## src/rtl/maxpool2x2_writer_if.sv

```systemverilog
// Pixel-in / register-file-write bundle for the
// 2x2 max-pool writer.
`timescale 1ns/1ps
interface maxpool2x2_writer_if #(
  parameter int DATA_W = 16,
  parameter int ADDR_W = 4
);
  logic              start;
  logic              in_valid;
  logic [DATA_W-1:0] in_data;
  logic              in_ready;
  logic              wr_ctrl;
  logic [ADDR_W-1:0] wr_adrs;
  logic [DATA_W-1:0] wr_data;
  logic              busy;
  logic              frame_done;

  modport master (
    output start, in_valid, in_data,
    input  in_ready, wr_ctrl, wr_adrs,
    input  wr_data, busy, frame_done
  );

  modport slave (
    input  start, in_valid, in_data,
    output in_ready, wr_ctrl, wr_adrs,
    output wr_data, busy, frame_done
  );
endinterface

```

## src/rtl/maxpool2x2_writer.sv

```systemverilog
// Streaming 2x2/stride-2 signed max-pool writing
// each pooled value into a register-file port.
`timescale 1ns/1ps
module maxpool2x2_writer #(
  parameter int DATA_W  = 16,
  parameter int IMG_W   = 8,
  parameter int IMG_H   = 8,
  parameter int REG_NUM = 16,
  parameter int ADDR_W  = 4
) (
  input logic clk,
  input logic nrst,
  maxpool2x2_writer_if.slave bus
);
  localparam int CW = (IMG_W > 2) ? $clog2(IMG_W) : 1;
  localparam int RW = (IMG_H > 2) ? $clog2(IMG_H) : 1;
  localparam int LN = IMG_W / 2;
  localparam int LW = (LN > 1) ? $clog2(LN) : 1;
  localparam logic [CW-1:0] COL_END = CW'(IMG_W - 1);
  localparam logic [RW-1:0] ROW_END = RW'(IMG_H - 1);
  localparam logic [ADDR_W-1:0] ADR_END =
    ADDR_W'(REG_NUM - 1);

  typedef enum logic [1:0] {
    IDLE,
    EVEN,
    ODD
  } state_t;

  state_t state;
  logic [CW-1:0] col;
  logic [RW-1:0] row;
  logic signed [DATA_W-1:0] hold;
  logic signed [DATA_W-1:0] lbuf [LN];
  logic [ADDR_W-1:0] adrs;
  logic [DATA_W-1:0] data;
  logic ctrl;
  logic done;
  logic ready;
  logic bsy;

  function automatic logic signed [DATA_W-1:0] smax(
    input logic signed [DATA_W-1:0] a,
    input logic signed [DATA_W-1:0] b
  );
    return (a > b) ? a : b;
  endfunction

  logic acc;
  logic col_end;
  logic row_end;
  logic [LW-1:0] lidx;
  logic signed [DATA_W-1:0] pix;
  logic signed [DATA_W-1:0] hmax;
  logic signed [DATA_W-1:0] vmax;

  // start has priority: the pixel offered with it is dropped
  assign acc     = bus.in_valid & ready & ~bus.start;
  assign pix     = $signed(bus.in_data);
  assign col_end = (col == COL_END);
  assign row_end = (row == ROW_END);
  assign lidx    = LW'(col >> 1);
  assign hmax    = smax(hold, pix);
  assign vmax    = smax(lbuf[lidx], hmax);

  always_ff @(posedge clk or negedge nrst) begin
    if (!nrst) begin
      state <= IDLE;
      col   <= '0;
      row   <= '0;
      hold  <= '0;
      adrs  <= '0;
      data  <= '0;
      ctrl  <= 1'b0;
      done  <= 1'b0;
      ready <= 1'b0;
      bsy   <= 1'b0;
      for (int i = 0; i < LN; i++) lbuf[i] <= '0;
    end else begin
      ctrl <= 1'b0;
      done <= 1'b0;
      if (ctrl)
        adrs <= (adrs == ADR_END) ? '0 : adrs + 1'b1;
      if (bus.start) begin
        state <= EVEN;
        col   <= '0;
        row   <= '0;
        adrs  <= '0;
        ready <= 1'b1;
        bsy   <= 1'b1;
      end else if (acc) begin
        col <= col_end ? '0 : col + 1'b1;
        if (!col[0]) hold <= pix;
        if (col_end)
          row <= row_end ? '0 : row + 1'b1;
        unique case (state)
          EVEN: begin
            if (col[0]) lbuf[lidx] <= hmax;
            if (col_end) state <= ODD;
          end
          ODD: begin
            if (col[0]) begin
              ctrl <= 1'b1;
              data <= vmax;
              done <= col_end & row_end;
            end
            if (col_end) begin
              if (row_end) begin
                state <= IDLE;
                ready <= 1'b0;
                bsy   <= 1'b0;
              end else begin
                state <= EVEN;
              end
            end
          end
          IDLE: ;
          default: ;
        endcase
      end
    end
  end

  assign bus.in_ready   = ready;
  assign bus.wr_ctrl    = ctrl;
  assign bus.wr_adrs    = adrs;
  assign bus.wr_data    = data;
  assign bus.busy       = bsy;
  assign bus.frame_done = done;
endmodule

```

## src/flat_wrapper.sv

```systemverilog
// flat-port wrapper written by rule: the top's interface ports become plain ports
module maxpool2x2_writer_flat 
#(
  parameter int DATA_W  = 16,
  parameter int IMG_W   = 8,
  parameter int IMG_H   = 8,
  parameter int REG_NUM = 16,
  parameter int ADDR_W  = 4
)
  (clk, nrst, bus_start, bus_in_valid, bus_in_data, bus_in_ready, bus_wr_ctrl, bus_wr_adrs, bus_wr_data, bus_busy, bus_frame_done);
  maxpool2x2_writer_if #(.DATA_W(DATA_W), .ADDR_W(ADDR_W)) bus_i ();
  input logic clk;
  input logic nrst;
  input wire logic [$bits(bus_i.start)-1:0] bus_start;
  input wire logic [$bits(bus_i.in_valid)-1:0] bus_in_valid;
  input wire logic [$bits(bus_i.in_data)-1:0] bus_in_data;
  output wire logic [$bits(bus_i.in_ready)-1:0] bus_in_ready;
  output wire logic [$bits(bus_i.wr_ctrl)-1:0] bus_wr_ctrl;
  output wire logic [$bits(bus_i.wr_adrs)-1:0] bus_wr_adrs;
  output wire logic [$bits(bus_i.wr_data)-1:0] bus_wr_data;
  output wire logic [$bits(bus_i.busy)-1:0] bus_busy;
  output wire logic [$bits(bus_i.frame_done)-1:0] bus_frame_done;
  assign bus_i.start = bus_start;
  assign bus_i.in_valid = bus_in_valid;
  assign bus_i.in_data = bus_in_data;
  assign bus_in_ready = bus_i.in_ready;
  assign bus_wr_ctrl = bus_i.wr_ctrl;
  assign bus_wr_adrs = bus_i.wr_adrs;
  assign bus_wr_data = bus_i.wr_data;
  assign bus_busy = bus_i.busy;
  assign bus_frame_done = bus_i.frame_done;
  maxpool2x2_writer #(.DATA_W(DATA_W), .IMG_W(IMG_W), .IMG_H(IMG_H), .REG_NUM(REG_NUM), .ADDR_W(ADDR_W)) u_core (.clk(clk), .nrst(nrst), .bus(bus_i));
endmodule
```

## config.mk

```make
export PLATFORM = ihp-sg13g2
export DESIGN_NAME = maxpool2x2_writer_flat
export DESIGN_NICKNAME = d
export VERILOG_FILES = /design/src/rtl/maxpool2x2_writer_if.sv /design/src/rtl/maxpool2x2_writer.sv /design/src/flat_wrapper.sv
export SDC_FILE = /design/constraint.sdc
export NUM_CORES = 1
export LEC_CHECK = 0
export BUFFER_PORTS_ARGS = -buffer_cell sg13g2_buf_2
export CAP_MARGIN = 20
export CORE_MARGIN = 24
export CORE_UTILIZATION = 40
export DETAILED_ROUTE_END_ITERATION = 8
export GPL_TIMING_DRIVEN = 1
export SLEW_MARGIN = 15
export SYNTH_ARGS = -nofsm -noshare
export SYNTH_HDL_FRONTEND = slang
export SYNTH_SLANG_ARGS = --single-unit
export TNS_END_PERCENT = 30
```

## constraint.sdc

```tcl
create_clock -name clk -period 8.15 [get_ports clk]
set_clock_uncertainty 0.15 [all_clocks]
set_input_delay 1.63 -clock clk [delete_from_list [all_inputs] [get_ports clk]]
set_output_delay 1.63 -clock clk [all_outputs]
set_load 0.005 [all_outputs]
```

# Word level (Yosys, flattened, before mapping)
# Cells that the tools add are included.
# op_classes
mux,37
n_bitwise,6
reduce_logical,13
n_addsub,3
magnitude_cmp,4
n_eq_ne,7
# ops
cell,n
16-bit two-way mux,5
64-bit bitwise mux,1
16-bit binary-select mux with 2-bit select,1
16-bit demux with 2-bit select,1
16-bit > comparator,2
3-bit two-way mux,7
4-bit AND reduction,4
1-bit two-way mux,14
4-bit two-way mux,3
2-bit nonzero test,5
2-bit two-way mux,4
3-bit by 1-bit adder with 3-bit output (second input constant),2
3-bit equality test (second input constant),2
3-bit by 2-bit != test with 1-bit output (second input constant),2
4-bit by 1-bit adder with 4-bit output (second input constant),1
4-bit equality test (second input constant),1
2-bit case mux with 2 select lines,1
1-bit bitwise AND,3
3-bit >= comparator (second input constant),1
3-bit by 1-bit < comparator with 1-bit output (second input constant),1
2-bit inverter with 3-bit output,1
3-bit AND reduction,1
3-bit nonzero test,1
2-bit by 1-bit equality test with 1-bit output (second input constant),1
other kinds (4),5
# word_totals
ff_bits,111
out_inout_bits,24

# Depth between registers and ports, before layout
# Gate-level depths: netlist of the first run.
# logic_depth
word_depth,6
mapped_depth,17
depth_no_buf,12

# Least setup slack after synthesis of the first run
# Ideal clock, no wire load.
# synth_path
path_type,input to register
from,input bus_in_data[13]
to,"register u_core.data[11], in the netlist u_core.bus.wr_data[11]"
stages,16
setup_slack_ns,4.403
setup_time_ns,0.119
arrival_time_ns,3.478
cell_sequence,buf_4 -> xor2_1 -> nor4_2 -> nand4_1 -> a21oi_1 -> nor4_2 -> buf_8 -> o21ai_1 -> nand4_1 -> a21o_1 -> a221oi_1 -> a21o_2 -> buf_8 -> a21oi_2 -> buf_8 -> a21o_1
# synth_between
elab_chain_len,4
# synth_rtl
element,line_no,rtl
from (decl),flat_wrapper.sv:16,input wire logic [$bits(bus_i.in_data)-1:0] bus_in_data;
16-bit > comparator,maxpool2x2_writer.sv:46,return (a > b) ? a : b;
16-bit two-way mux *,maxpool2x2_writer.sv:46,
16-bit > comparator,maxpool2x2_writer.sv:46,
16-bit two-way mux *,maxpool2x2_writer.sv:46,
to (signal assigned),maxpool2x2_writer.sv:104,data <= vmax;
to (decl),maxpool2x2_writer.sv:36,logic [DATA_W-1:0] data;
# Mark *: on every way between the ends. The rest lies on a longest branch, timed or not.
# A chain may end at the register's enable or synchronous reset.

# Final worst setup path of the first run
# layout_path
from,input bus_in_data[12]
to,"register u_core.data[2], in the netlist u_core.bus.wr_data[2]"
# Same word-level chain as after synthesis.

==> results of run 1 <==
-- synth_stat cells, types with 4 or more instances --
library cell | instances | area (um2)
sg13g2_a21oi_1 | 55 | 499.0
sg13g2_xnor2_1 | 10 | 145.2
sg13g2_nor2b_1 | 22 | 199.6
sg13g2_a221oi_1 | 7 | 101.6
sg13g2_buf_8 | 8 | 188.7
sg13g2_nor4_1 | 10 | 108.9
sg13g2_and4_1 | 5 | 72.58
sg13g2_inv_1 | 27 | 147.0
sg13g2_nor3_1 | 10 | 90.72
sg13g2_nand3_1 | 24 | 217.7
sg13g2_nand2_1 | 63 | 457.2
sg13g2_nand2b_1 | 23 | 208.7
sg13g2_mux2_1 | 36 | 653.2
sg13g2_and3_1 | 4 | 50.80
sg13g2_a22oi_1 | 7 | 75.94
sg13g2_xor2_1 | 17 | 246.8
sg13g2_or3_1 | 4 | 50.80
sg13g2_nor2_1 | 50 | 362.9
sg13g2_buf_4 | 5 | 72.58
sg13g2_buf_1 | 30 | 217.7
sg13g2_and2_1 | 10 | 90.72
sg13g2_a21o_1 | 26 | 330.2
sg13g2_mux4_1 | 16 | 609.6
sg13g2_buf_2 | 11 | 99.79
sg13g2_nand3b_1 | 4 | 50.80
sg13g2_nand4_1 | 10 | 108.9
sg13g2_dfrbpq_1 | 111 | 5438
sg13g2_o21ai_1 | 62 | 562.5
-- worst max-delay path: stages --
cell and delay [ns]:
sg13g2_buf_2 0.09, sg13g2_xor2_1 0.12, sg13g2_nor4_2 0.17, sg13g2_nand4_1 0.25, sg13g2_nor3_1 0.22, sg13g2_nor3_2 0.14
sg13g2_buf_1 0.14, sg13g2_nand2_1 0.11, sg13g2_buf_1 0.18, sg13g2_mux2_1 0.20, sg13g2_and4_1 0.12, sg13g2_a22oi_1 0.22
sg13g2_buf_1 0.22, sg13g2_nand3_1 0.13, sg13g2_o21ai_1 0.12, sg13g2_a21o_1 0.10
-- through the flow --
step,cell area (um2),instances,power [mW]
after floorplan,11710,680,1.147
after global placement,11860,726,1.199
after detailed placement,11860,726,1.212
after CTS,12620,744,1.660
after global routing,12620,744,1.716
final,12620,744,1.655
-- cell families (layout without fill, tap and decap cells) --
logic type	after synthesis	after routing	share of synthesized area, %
AOI/OAI and AO/OA	159	159	13.65
xor gates and xnor gates	27	27	3.346
buffers and inverters	83	147	6.971
DFF	111	111	46.43
muxes	52	52	10.78
and+or+nand+nor	248	248	18.82
-- per-layer routing --
| metal | track usage, % | part of all wire (%) |
|---|---|---|
| Metal2 | 16.50 | 55 |
| Metal3 | 9.619 | 42 |
| Metal4 | 0.07321 | 3.0 |
| Metal5 | 0 | 0 |
-- flip-flops by register name, summed over array words and instances, names as in the netlist --
signal / flops
u_core.bus.frame_done: 1
u_core.bus.in_ready: 1
u_core.bus.wr_adrs: 4
u_core.bus.wr_ctrl: 1
u_core.bus.wr_data: 16
u_core.col: 3
u_core.hold: 16
u_core.lbuf: 64
u_core.row: 3
u_core.state: 2
-- worst max path at each step --
stage	start	to	slack [ns]
2_1_floorplan	bus_in_data[13]	u_core.bus.wr_data[11]$_DFFE_PN0P_	4.40
3_3_place_gp	bus_in_data[12]	u_core.bus.wr_data[3]$_DFFE_PN0P_	3.89
3_5_place_dp	bus_in_data[12]	u_core.bus.wr_data[2]$_DFFE_PN0P_	3.79
4_1_cts	bus_in_data[12]	u_core.bus.wr_data[2]$_DFFE_PN0P_	4.10
5_1_grt	bus_in_data[12]	u_core.bus.wr_data[11]$_DFFE_PN0P_	3.89
6_report	bus_in_data[12]	u_core.bus.wr_data[2]$_DFFE_PN0P_	4.03
-- power breakdown --
group	total, mW	switching [mW]	internal, mW
Sequential	0.867	0.0342	0.833
Clock	0.447	0.152	0.294
Combinational	0.341	0.200	0.141
-- area by class of cell --
cell class	instances	area, um2
Clock buffer	17	749.3
Clock inverter	1	5.443
Fill cell	1676	15810
Inverter	27	147.0
Multi-Input combinational cell	486	5458
Sequential cell	111	5438
Timing Repair Buffer	102	818.3
==> impl_metrics.tcl, run 1 <==
set metrics [dict create \
    run_status "finished with violations" \
    violations_in_the_final_reports "fanout limit" \
    crit_path_max_fanout 8 \
    ant_nets 0 \
    routabilityCongestion 0.4832 \
    hold_path_depth 2 \
    detailroute.wirelength.metal3_um 9512 \
    die_height_um 219.1 \
    ys_seq_area_share_pct 46.43 \
    track_usage_pct 6.359 \
    largest_net_degree_at_the_start_of_global_routing 17 \
    cts.clk_slew.worst_paths_ns 0.03 \
    max_slew_margin_pct 79.31 \
    postSynthNetCount 700 \
    cp-end-kind "register" \
    syn-cell-area_um2 11710 \
    detailedRoute.firstIterationViolations 261 \
    core_area_um2 28420 \
    final_layout_size_suffix_gt1_share_pct 9.005 \
    drcViolationCount 0 \
    i_o_buffers 43 \
    place_hpwl_um 17860 \
    cts_resized 0 \
    most-common-layout-cells "sg13g2_dfrbpq_1 (111), sg13g2_nand2_1 (63), sg13g2_o21ai_1 (62)" \
    postCtsHoldBufs 0 \
    fmaxAchievable_mhz 242.4 \
    firstDrtPassIters 5 \
    design.die.area_um2 48010 \
    max-clock-path-buffers 2 \
    worst_ir_drop_vdd_uv 1353 \
    final_min_period_over_clock_period_pct 50.61 \
    path_class "in -> reg" \
    fin_hold_ws_ns 0.1379 \
    endpoint_of_the_worst_register_to_register_path "u_core.bus.wr_data[12]$_DFFE_PN0P_" \
    number_of_max_fanout_violations_in_the_final_report 1 \
    maxcap_viol_count 0 \
    post_synth_inst_count 680 \
    number_of_top_level_design_ports 44 \
    rsz0062_at_grt "no" \
    max_slew_violation_count 0 \
    critPathRequiredTime_ns 8.18 \
    reg2reg_slack_ns 4.81 \
    die_x_um 219.1 \
    power_leakage_nw 1059 \
    wire_length_per_cell_um 30.33 \
    min_to "u_core.lbuf[50]$_DFFE_PN0P_" \
    grt_pass1_vias 5309 \
    core.rowCount 44 \
    yosysWarnings 1 \
    synth_cell_types 36 \
    final_core_util_pct 44.39 \
    avgSynthCellArea_um2 17.22 \
    metal4_wirelength_um 681 \
    post-place-ws_ns 3.786 \
    post_synthesis_register_bit_count 111 \
    worst_min_path_start "u_core.lbuf[50]$_DFFE_PN0P_" \
    startpoint_type "input port" \
    total_negative_setup_slack_ns 0 \
    totalWireLength_um 22570 \
    antenna-diode-count 0 \
    worst-slew-pin-transition_ns 0.5189 \
    globalRouteOverflowTotal 0 \
    finalNetCount 765 \
    routed-via-count 5195 \
    fin_ws_ns 4.025 \
    root_buffer "sg13g2_buf_8" \
    regToRegStartpoint "u_core.col[2]$_DFFE_PN0P_" \
    arrival_ns 4.15 \
    grt_pass1_wl_um 36030 \
    synthFlopType "sg13g2_dfrbpq_1" \
    final_hold_viol_count 0 \
    cts.htree.levels 4 \
    wl_metal2_um 12370 \
    cts_inserted_buffers 17 \
    worst-r2r-cell-count 13 \
    mostFrequentLayoutCell "sg13g2_dfrbpq_1" \
    area_growth_syn_to_layout_pct 7.715 \
    power_density_nw_per_um2 131.2 \
    worstHoldPathType "reg -> reg" \
    num_tapcells 0 \
    post-cts-setup-buffer-count 0 \
    clock_latency_ns 0.30 \
    tritoncts "built" \
    route.detailed.vias_per_inst 6.983 \
    report.final.setup_viol 0 \
    antenna_found_initial 0 \
    sinks_on_the_clock_net 111 \
    final_period_minus_worst_setup_slack_ns 4.125 \
    initial_utilization_pct 41.21 \
]
(Power assumes the default switching activity.)
==> run 2: changes to the inputs <==
==> constraint.sdc (replaced) <==
create_clock -name clk -period 4.25 [get_ports clk]
set_clock_uncertainty 0.15 [all_clocks]
set_input_delay 0.85 -clock clk [delete_from_list [all_inputs] [get_ports clk]]
set_output_delay 0.85 -clock clk [all_outputs]
set_load 0.005 [all_outputs]
==> run 2 against run 1 <==
Net effect: the run still ends with fanout limit unresolved; worst setup slack worse by 3.2 ns; via count hardly changed; sequential share of layout area is 0.099 points higher; core utilization is 0.10 points lower; clock power is 92% higher; sequential cell count stayed put; final area is 0.23% lower; largest power group unchanged; highest routed layer unchanged.
==> impl_metrics.tcl, run 2 (synthesized netlist as in run 1, its figures left out) <==
set metrics [dict create \
    run_status "finished with violations" \
    violations_in_the_final_reports "fanout limit" \
    number_of_top_level_design_ports 44 \
    final_layout_size_suffix_gt1_share_pct 9.054 \
    most-common-layout-cells "sg13g2_dfrbpq_1 (111), sg13g2_nand2_1 (63), sg13g2_o21ai_1 (62)" \
    mostFrequentLayoutCell "sg13g2_dfrbpq_1" \
    track_usage_pct 6.398 \
    final_hold_viol_count 0 \
    maxcap_viol_count 0 \
    power_density_nw_per_um2 252.6 \
    grt_pass1_vias 5347 \
    fmaxAchievable_mhz 294.1 \
    routed-via-count 5199 \
    core_area_um2 28420 \
    cts.clk_slew.worst_paths_ns 0.03 \
    startpoint_type "input port" \
    place_hpwl_um 17900 \
    rsz0062_at_grt "no" \
    max-clock-path-buffers 2 \
    clock_latency_ns 0.30 \
    cts_resized 0 \
    crit_path_max_fanout 8 \
    die_height_um 219.1 \
    postCtsHoldBufs 0 \
    max_slew_margin_pct 83.37 \
    routabilityCongestion 0.4823 \
    sinks_on_the_clock_net 111 \
    firstDrtPassIters 5 \
    antenna-diode-count 0 \
    num_tapcells 0 \
    worstHoldPathType "reg -> reg" \
    final_period_minus_worst_setup_slack_ns 3.401 \
    largest_register "u_core.lbuf" \
    path_class "in -> reg" \
    critPathRequiredTime_ns 4.28 \
    largest_register_ffs 64 \
    initial_utilization_pct 41.21 \
    area_growth_syn_to_layout_pct 7.467 \
    cts.htree.levels 4 \
    die_x_um 219.1 \
    i_o_buffers 43 \
    totalWireLength_um 22720 \
    root_buffer "sg13g2_buf_8" \
    detailedRoute.firstIterationViolations 249 \
    power_leakage_nw 1060 \
    final_core_util_pct 44.29 \
    report.final.setup_viol 0 \
    design.die.area_um2 48010 \
    number_of_max_fanout_violations_in_the_final_report 1 \
    drcViolationCount 0 \
    wire_length_per_cell_um 30.70 \
    post-cts-setup-buffer-count 0 \
    tritoncts "built" \
    total_negative_setup_slack_ns 0 \
    grt_pass1_wl_um 35850 \
    route.detailed.vias_per_inst 7.026 \
    cp-end-kind "register" \
    worst_ir_drop_vdd_uv 2119 \
    max_slew_violation_count 0 \
    globalRouteOverflowTotal 0 \
    largest_net_degree_at_the_start_of_global_routing 17 \
    worst-slew-pin-transition_ns 0.4170 \
    antenna_found_initial 0 \
    core.rowCount 44 \
    cts_inserted_buffers 17 \
    final_min_period_over_clock_period_pct 80.02 \
    ant_nets 0 \
    finalNetCount 761 \
    arrival_ns 3.44 \
]
==> run 2: worst max-delay path: stages <==
cell and delay (ns):
sg13g2_buf_2 0.10, sg13g2_xor2_1 0.12, sg13g2_nor4_1 0.20, sg13g2_nand4_1 0.25, sg13g2_nor3_1 0.20, sg13g2_or3_1 0.19, sg13g2_buf_1 0.17, sg13g2_nor2_2 0.07
sg13g2_buf_1 0.17, sg13g2_o21ai_1 0.07, sg13g2_and3_1 0.14, sg13g2_nand3b_1 0.12, sg13g2_a21oi_1 0.32, sg13g2_buf_1 0.24, sg13g2_o21ai_1 0.11, sg13g2_a21o_1 0.12
==> run 2: stage by stage <==
stage               std cells  cell area (um2)  setup WS [ns]  total power [mW]  hold slack [ns]
floorplan                 680            11710          1.283             2.199           0.1123
global placement          722            11830         0.7732             2.302           0.1222
detailed placement        722            11830         0.6484             2.322           0.1278
CTS                       740            12590         0.9387             3.185           0.1359
global route              740            12590         0.7283             3.298           0.1510
finish                    740            12590         0.8493             3.180           0.1366
==> run 2: path summary, 6_finish.rpt <==
kind / startpoint / end / slack [ns] / cells past startpoint
max: bus_in_data[4] / u_core.bus.wr_data[0]$_DFFE_PN0P_ / 0.85 / 16
min reg2reg: u_core.lbuf[45]$_DFFE_PN0P_ / u_core.lbuf[45]$_DFFE_PN0P_ / 0.14 / 2
max reg2reg: u_core.hold[0]$_DFFE_PN0P_ / u_core.bus.wr_data[0]$_DFFE_PN0P_ / 1.25 / 15
min: u_core.lbuf[45]$_DFFE_PN0P_ / u_core.lbuf[45]$_DFFE_PN0P_ / 0.14 / 2
min in group asynchronous: nrst / u_core.bus.wr_adrs[3]$_DFFE_PN0P_ / 0.63 / 1
max in group asynchronous: nrst / u_core.lbuf[2]$_DFFE_PN0P_ / 2.54 / 4
==> run 2: report_power, final <==
group	switching, mW	total (mW)	internal [mW]
combinational	0.388	0.657	0.269
clock	0.295	0.860	0.564
sequential	0.0658	1.66	1.60
==> run 2: layer usage <==
layer	global-route usage (%)	up-vias	routed length, um
Metal1	-	2596	-
Metal2	16.32	2463	12270
Metal3	9.912	140	9754
Metal4	0.05490	0	694
Metal5	0	-	0
==> run 2: layout make-up <==
class / count / area (um2)
fillers: 1668 / 15830
multi-input cells: 486 / 5458
flip-flops and latches: 111 / 5438
repair buffers: 98 / 789.3
clock buffers: 17 / 749.3
inverters: 27 / 147.0
clock inverters: 1 / 5.443
==> run 3: changes to the inputs <==
==> constraint.sdc (replaced) <==
create_clock -name clk -period 2.8 [get_ports clk]
set_clock_uncertainty 0.15 [all_clocks]
set_input_delay 0.56 -clock clk [delete_from_list [all_inputs] [get_ports clk]]
set_output_delay 0.56 -clock clk [all_outputs]
set_load 0.005 [all_outputs]
==> run 3 against run 2 <==
Net effect: the run still ends with fanout limit unresolved; global-route usage up 0.38 points; final area up 4.0%; worst hold slack worse by 0.00083 ns; count of clock-buffer cells in the layout unchanged; critical path depth unchanged; power up 55%; critical endpoint is now u_core.bus.wr_data[1]$_DFFE_PN0P_; largest cell class unchanged; largest power group unchanged; highest routed layer unchanged.
==> impl_metrics.tcl, run 3 (synthesized netlist as in run 1, its figures left out) <==
set metrics [dict create \
    globalRouteOverflowTotal 0 \
    num_tapcells 0 \
    cts_inserted_buffers 17 \
    postCtsHoldBufs 0 \
    largest_net_degree_at_the_start_of_global_routing 17 \
    cts.htree.levels 4 \
    startpoint_type "input port" \
    routed-via-count 5426 \
    detailedRoute.firstIterationViolations 273 \
    die_x_um 219.1 \
    initial_utilization_pct 41.21 \
    largest_register "u_core.lbuf" \
    power_leakage_nw 1034 \
    arrival_ns 2.72 \
    final_hold_viol_count 0 \
    cts.clk_slew.worst_paths_ns 0.03 \
    number_of_max_fanout_violations_in_the_final_report 1 \
    crit_path_max_fanout 8 \
    i_o_buffers 43 \
    max_slew_margin_pct 87.79 \
    mostFrequentLayoutCell "sg13g2_dfrbpq_1" \
    max_slew_violation_count 0 \
    cp-end-kind "register" \
    routabilityCongestion 0.4846 \
    firstDrtPassIters 4 \
    place_hpwl_um 19180 \
    grt_pass1_vias 5485 \
    core_area_um2 28420 \
    ant_nets 0 \
    final_layout_size_suffix_gt1_share_pct 11.79 \
    finalNetCount 818 \
    fin_hold_ws_ns 0.1358 \
    timing.critical_path.max_delay_family "simple AND/OR/NAND/NOR gates" \
    totalWireLength_um 24230 \
    layout.filler_cells 1661 \
    design.die.area_um2 48010 \
    report.final.setup_viol 0 \
    core.rowCount 44 \
    route.detailed.vias_per_inst 6.808 \
    sinks_on_the_clock_net 111 \
    dp_cells 777 \
    violations_in_the_final_reports "fanout limit" \
    crit_slowest_cell "sg13g2_nor4_2" \
    grt_pass1_wl_um 37720 \
    path_class "in -> reg" \
    track_usage_pct 6.782 \
    clock_latency_ns 0.30 \
    stdcell_area_um2 13090 \
    number_of_top_level_design_ports 44 \
    rsz0062_at_grt "no" \
    worstHoldPathType "reg -> reg" \
    area_growth_syn_to_layout_pct 11.74 \
    fmaxAchievable_mhz 371.6 \
    drcViolationCount 0 \
    max_stage_delay_ns 0.22 \
    postPlaceCellArea_um2 12310 \
    root_buffer "sg13g2_buf_8" \
    final_min_period_over_clock_period_pct 96.10 \
    power_density_nw_per_um2 375.6 \
    wire_length_per_cell_um 30.40 \
    critPathRequiredTime_ns 2.83 \
    antenna-diode-count 0 \
    critical_path_buf_inv_count 5 \
    antenna_found_initial 0 \
    most-common-layout-cells "sg13g2_dfrbpq_1 (110), sg13g2_buf_1 (88), sg13g2_nand2_1 (63)" \
    maxcap_viol_count 0 \
    worst_ir_drop_vdd_uv 4435 \
    run_status "finished with violations" \
    timing.critical_path.cells "buf_2 > nor2b_1 > a221oi_1 > a221oi_1 > a21oi_1 > buf_1 > nor4_2 > buf_1 > nor4_1 > nor4_1 > and4_1 > a22oi_1 > buf_2 > buf_2 > a221oi_1 > or3_1" \
    die_height_um 219.1 \
    layoutNonFillerInstCount 797 \
    largest_register_ffs 64 \
    final_period_minus_worst_setup_slack_ns 2.691 \
    worst-slew-pin-transition_ns 0.3062 \
    tritoncts "built" \
    max-clock-path-buffers 2 \
]
run 3: cell count changes in the layout (fill, tap and decap cells not counted), sizes merged:
cell | previous run | this run
buf | 115 | 172
run 3: repair_timing:
| item | 4_1_cts | 5_1_grt |
|---|---|---|
| setup buffers | 0 | 2 |
| hold endpoints to repair | 0 | 0 |
| setup endpoints to repair | 0 | 11 |
| gates resized for setup | 0 | 3 |
run 3: stage by stage:
step / total power [mW] / setup WS [ns] / util [%] / TNS, ns
after floorplan: 3.338 / 0.1230 / - / 0
after global placement: 3.560 / -0.05581 / 43.32 / -0.5600
after detailed placement: 3.605 / -0.1499 / 43.32 / -1.752
after CTS: 4.918 / 0.1432 / 45.97 / 0
after global routing: 5.104 / 0.001405 / 46.05 / 0
final: 4.915 / 0.1091 / 46.05 / 0
run 3: report_power, final:
group,internal (mW),switching [mW]
clock,0.856,0.451
combinational,0.462,0.618
sequential,2.42,0.103
total,3.74,1.17
run 3: worst min-delay path, delay by kind of cell (launching register included):
family | cells | cell delay [ns]
flops | 1 | 0.18
simple gates | 1 | 0.03
compound gates | 1 | 0.04
run 3: per-layer routing:
layer   vias up  global-route usage, %  wire, um
Metal5        -                      0         0
Metal4        0                      0       788
Metal3      155                  9.741      9917
Metal2     2565                  18.34     13530
Metal1     2706                      -         -
run 3: cell type report:
class | count | area (um2) | area share, %
clock inverters | 1 | 5.443 | 0.04159
flip-flops and latches | 111 | 5440 | 41.56
repair buffers | 155 | 1283 | 9.802
multi-input cells | 486 | 5463 | 41.74
clock buffers | 17 | 749.3 | 5.726
inverters | 27 | 147.0 | 1.123
run 3: path summary, 6_finish.rpt:
| path | from | end | slack [ns] | cells after the start |
|---|---|---|---|---|
| setup reg to reg | u_core.col[2]$_DFFE_PN0P_ | u_core.bus.wr_data[1]$_DFFE_PN0P_ | 0.14 | 13 |
| max in group asynchronous | nrst | u_core.lbuf[26]$_DFFE_PN0P_ | 1.39 | 4 |
| setup / recovery | bus_in_data[5] | u_core.bus.wr_data[1]$_DFFE_PN0P_ | 0.11 | 16 |
| hold reg to reg | u_core.lbuf[53]$_DFFE_PN0P_ | u_core.lbuf[53]$_DFFE_PN0P_ | 0.14 | 2 |
| hold / removal | u_core.lbuf[53]$_DFFE_PN0P_ | u_core.lbuf[53]$_DFFE_PN0P_ | 0.14 | 2 |
| min in group asynchronous | nrst | u_core.col[0]$_DFFE_PN0P_ | 0.39 | 1 |
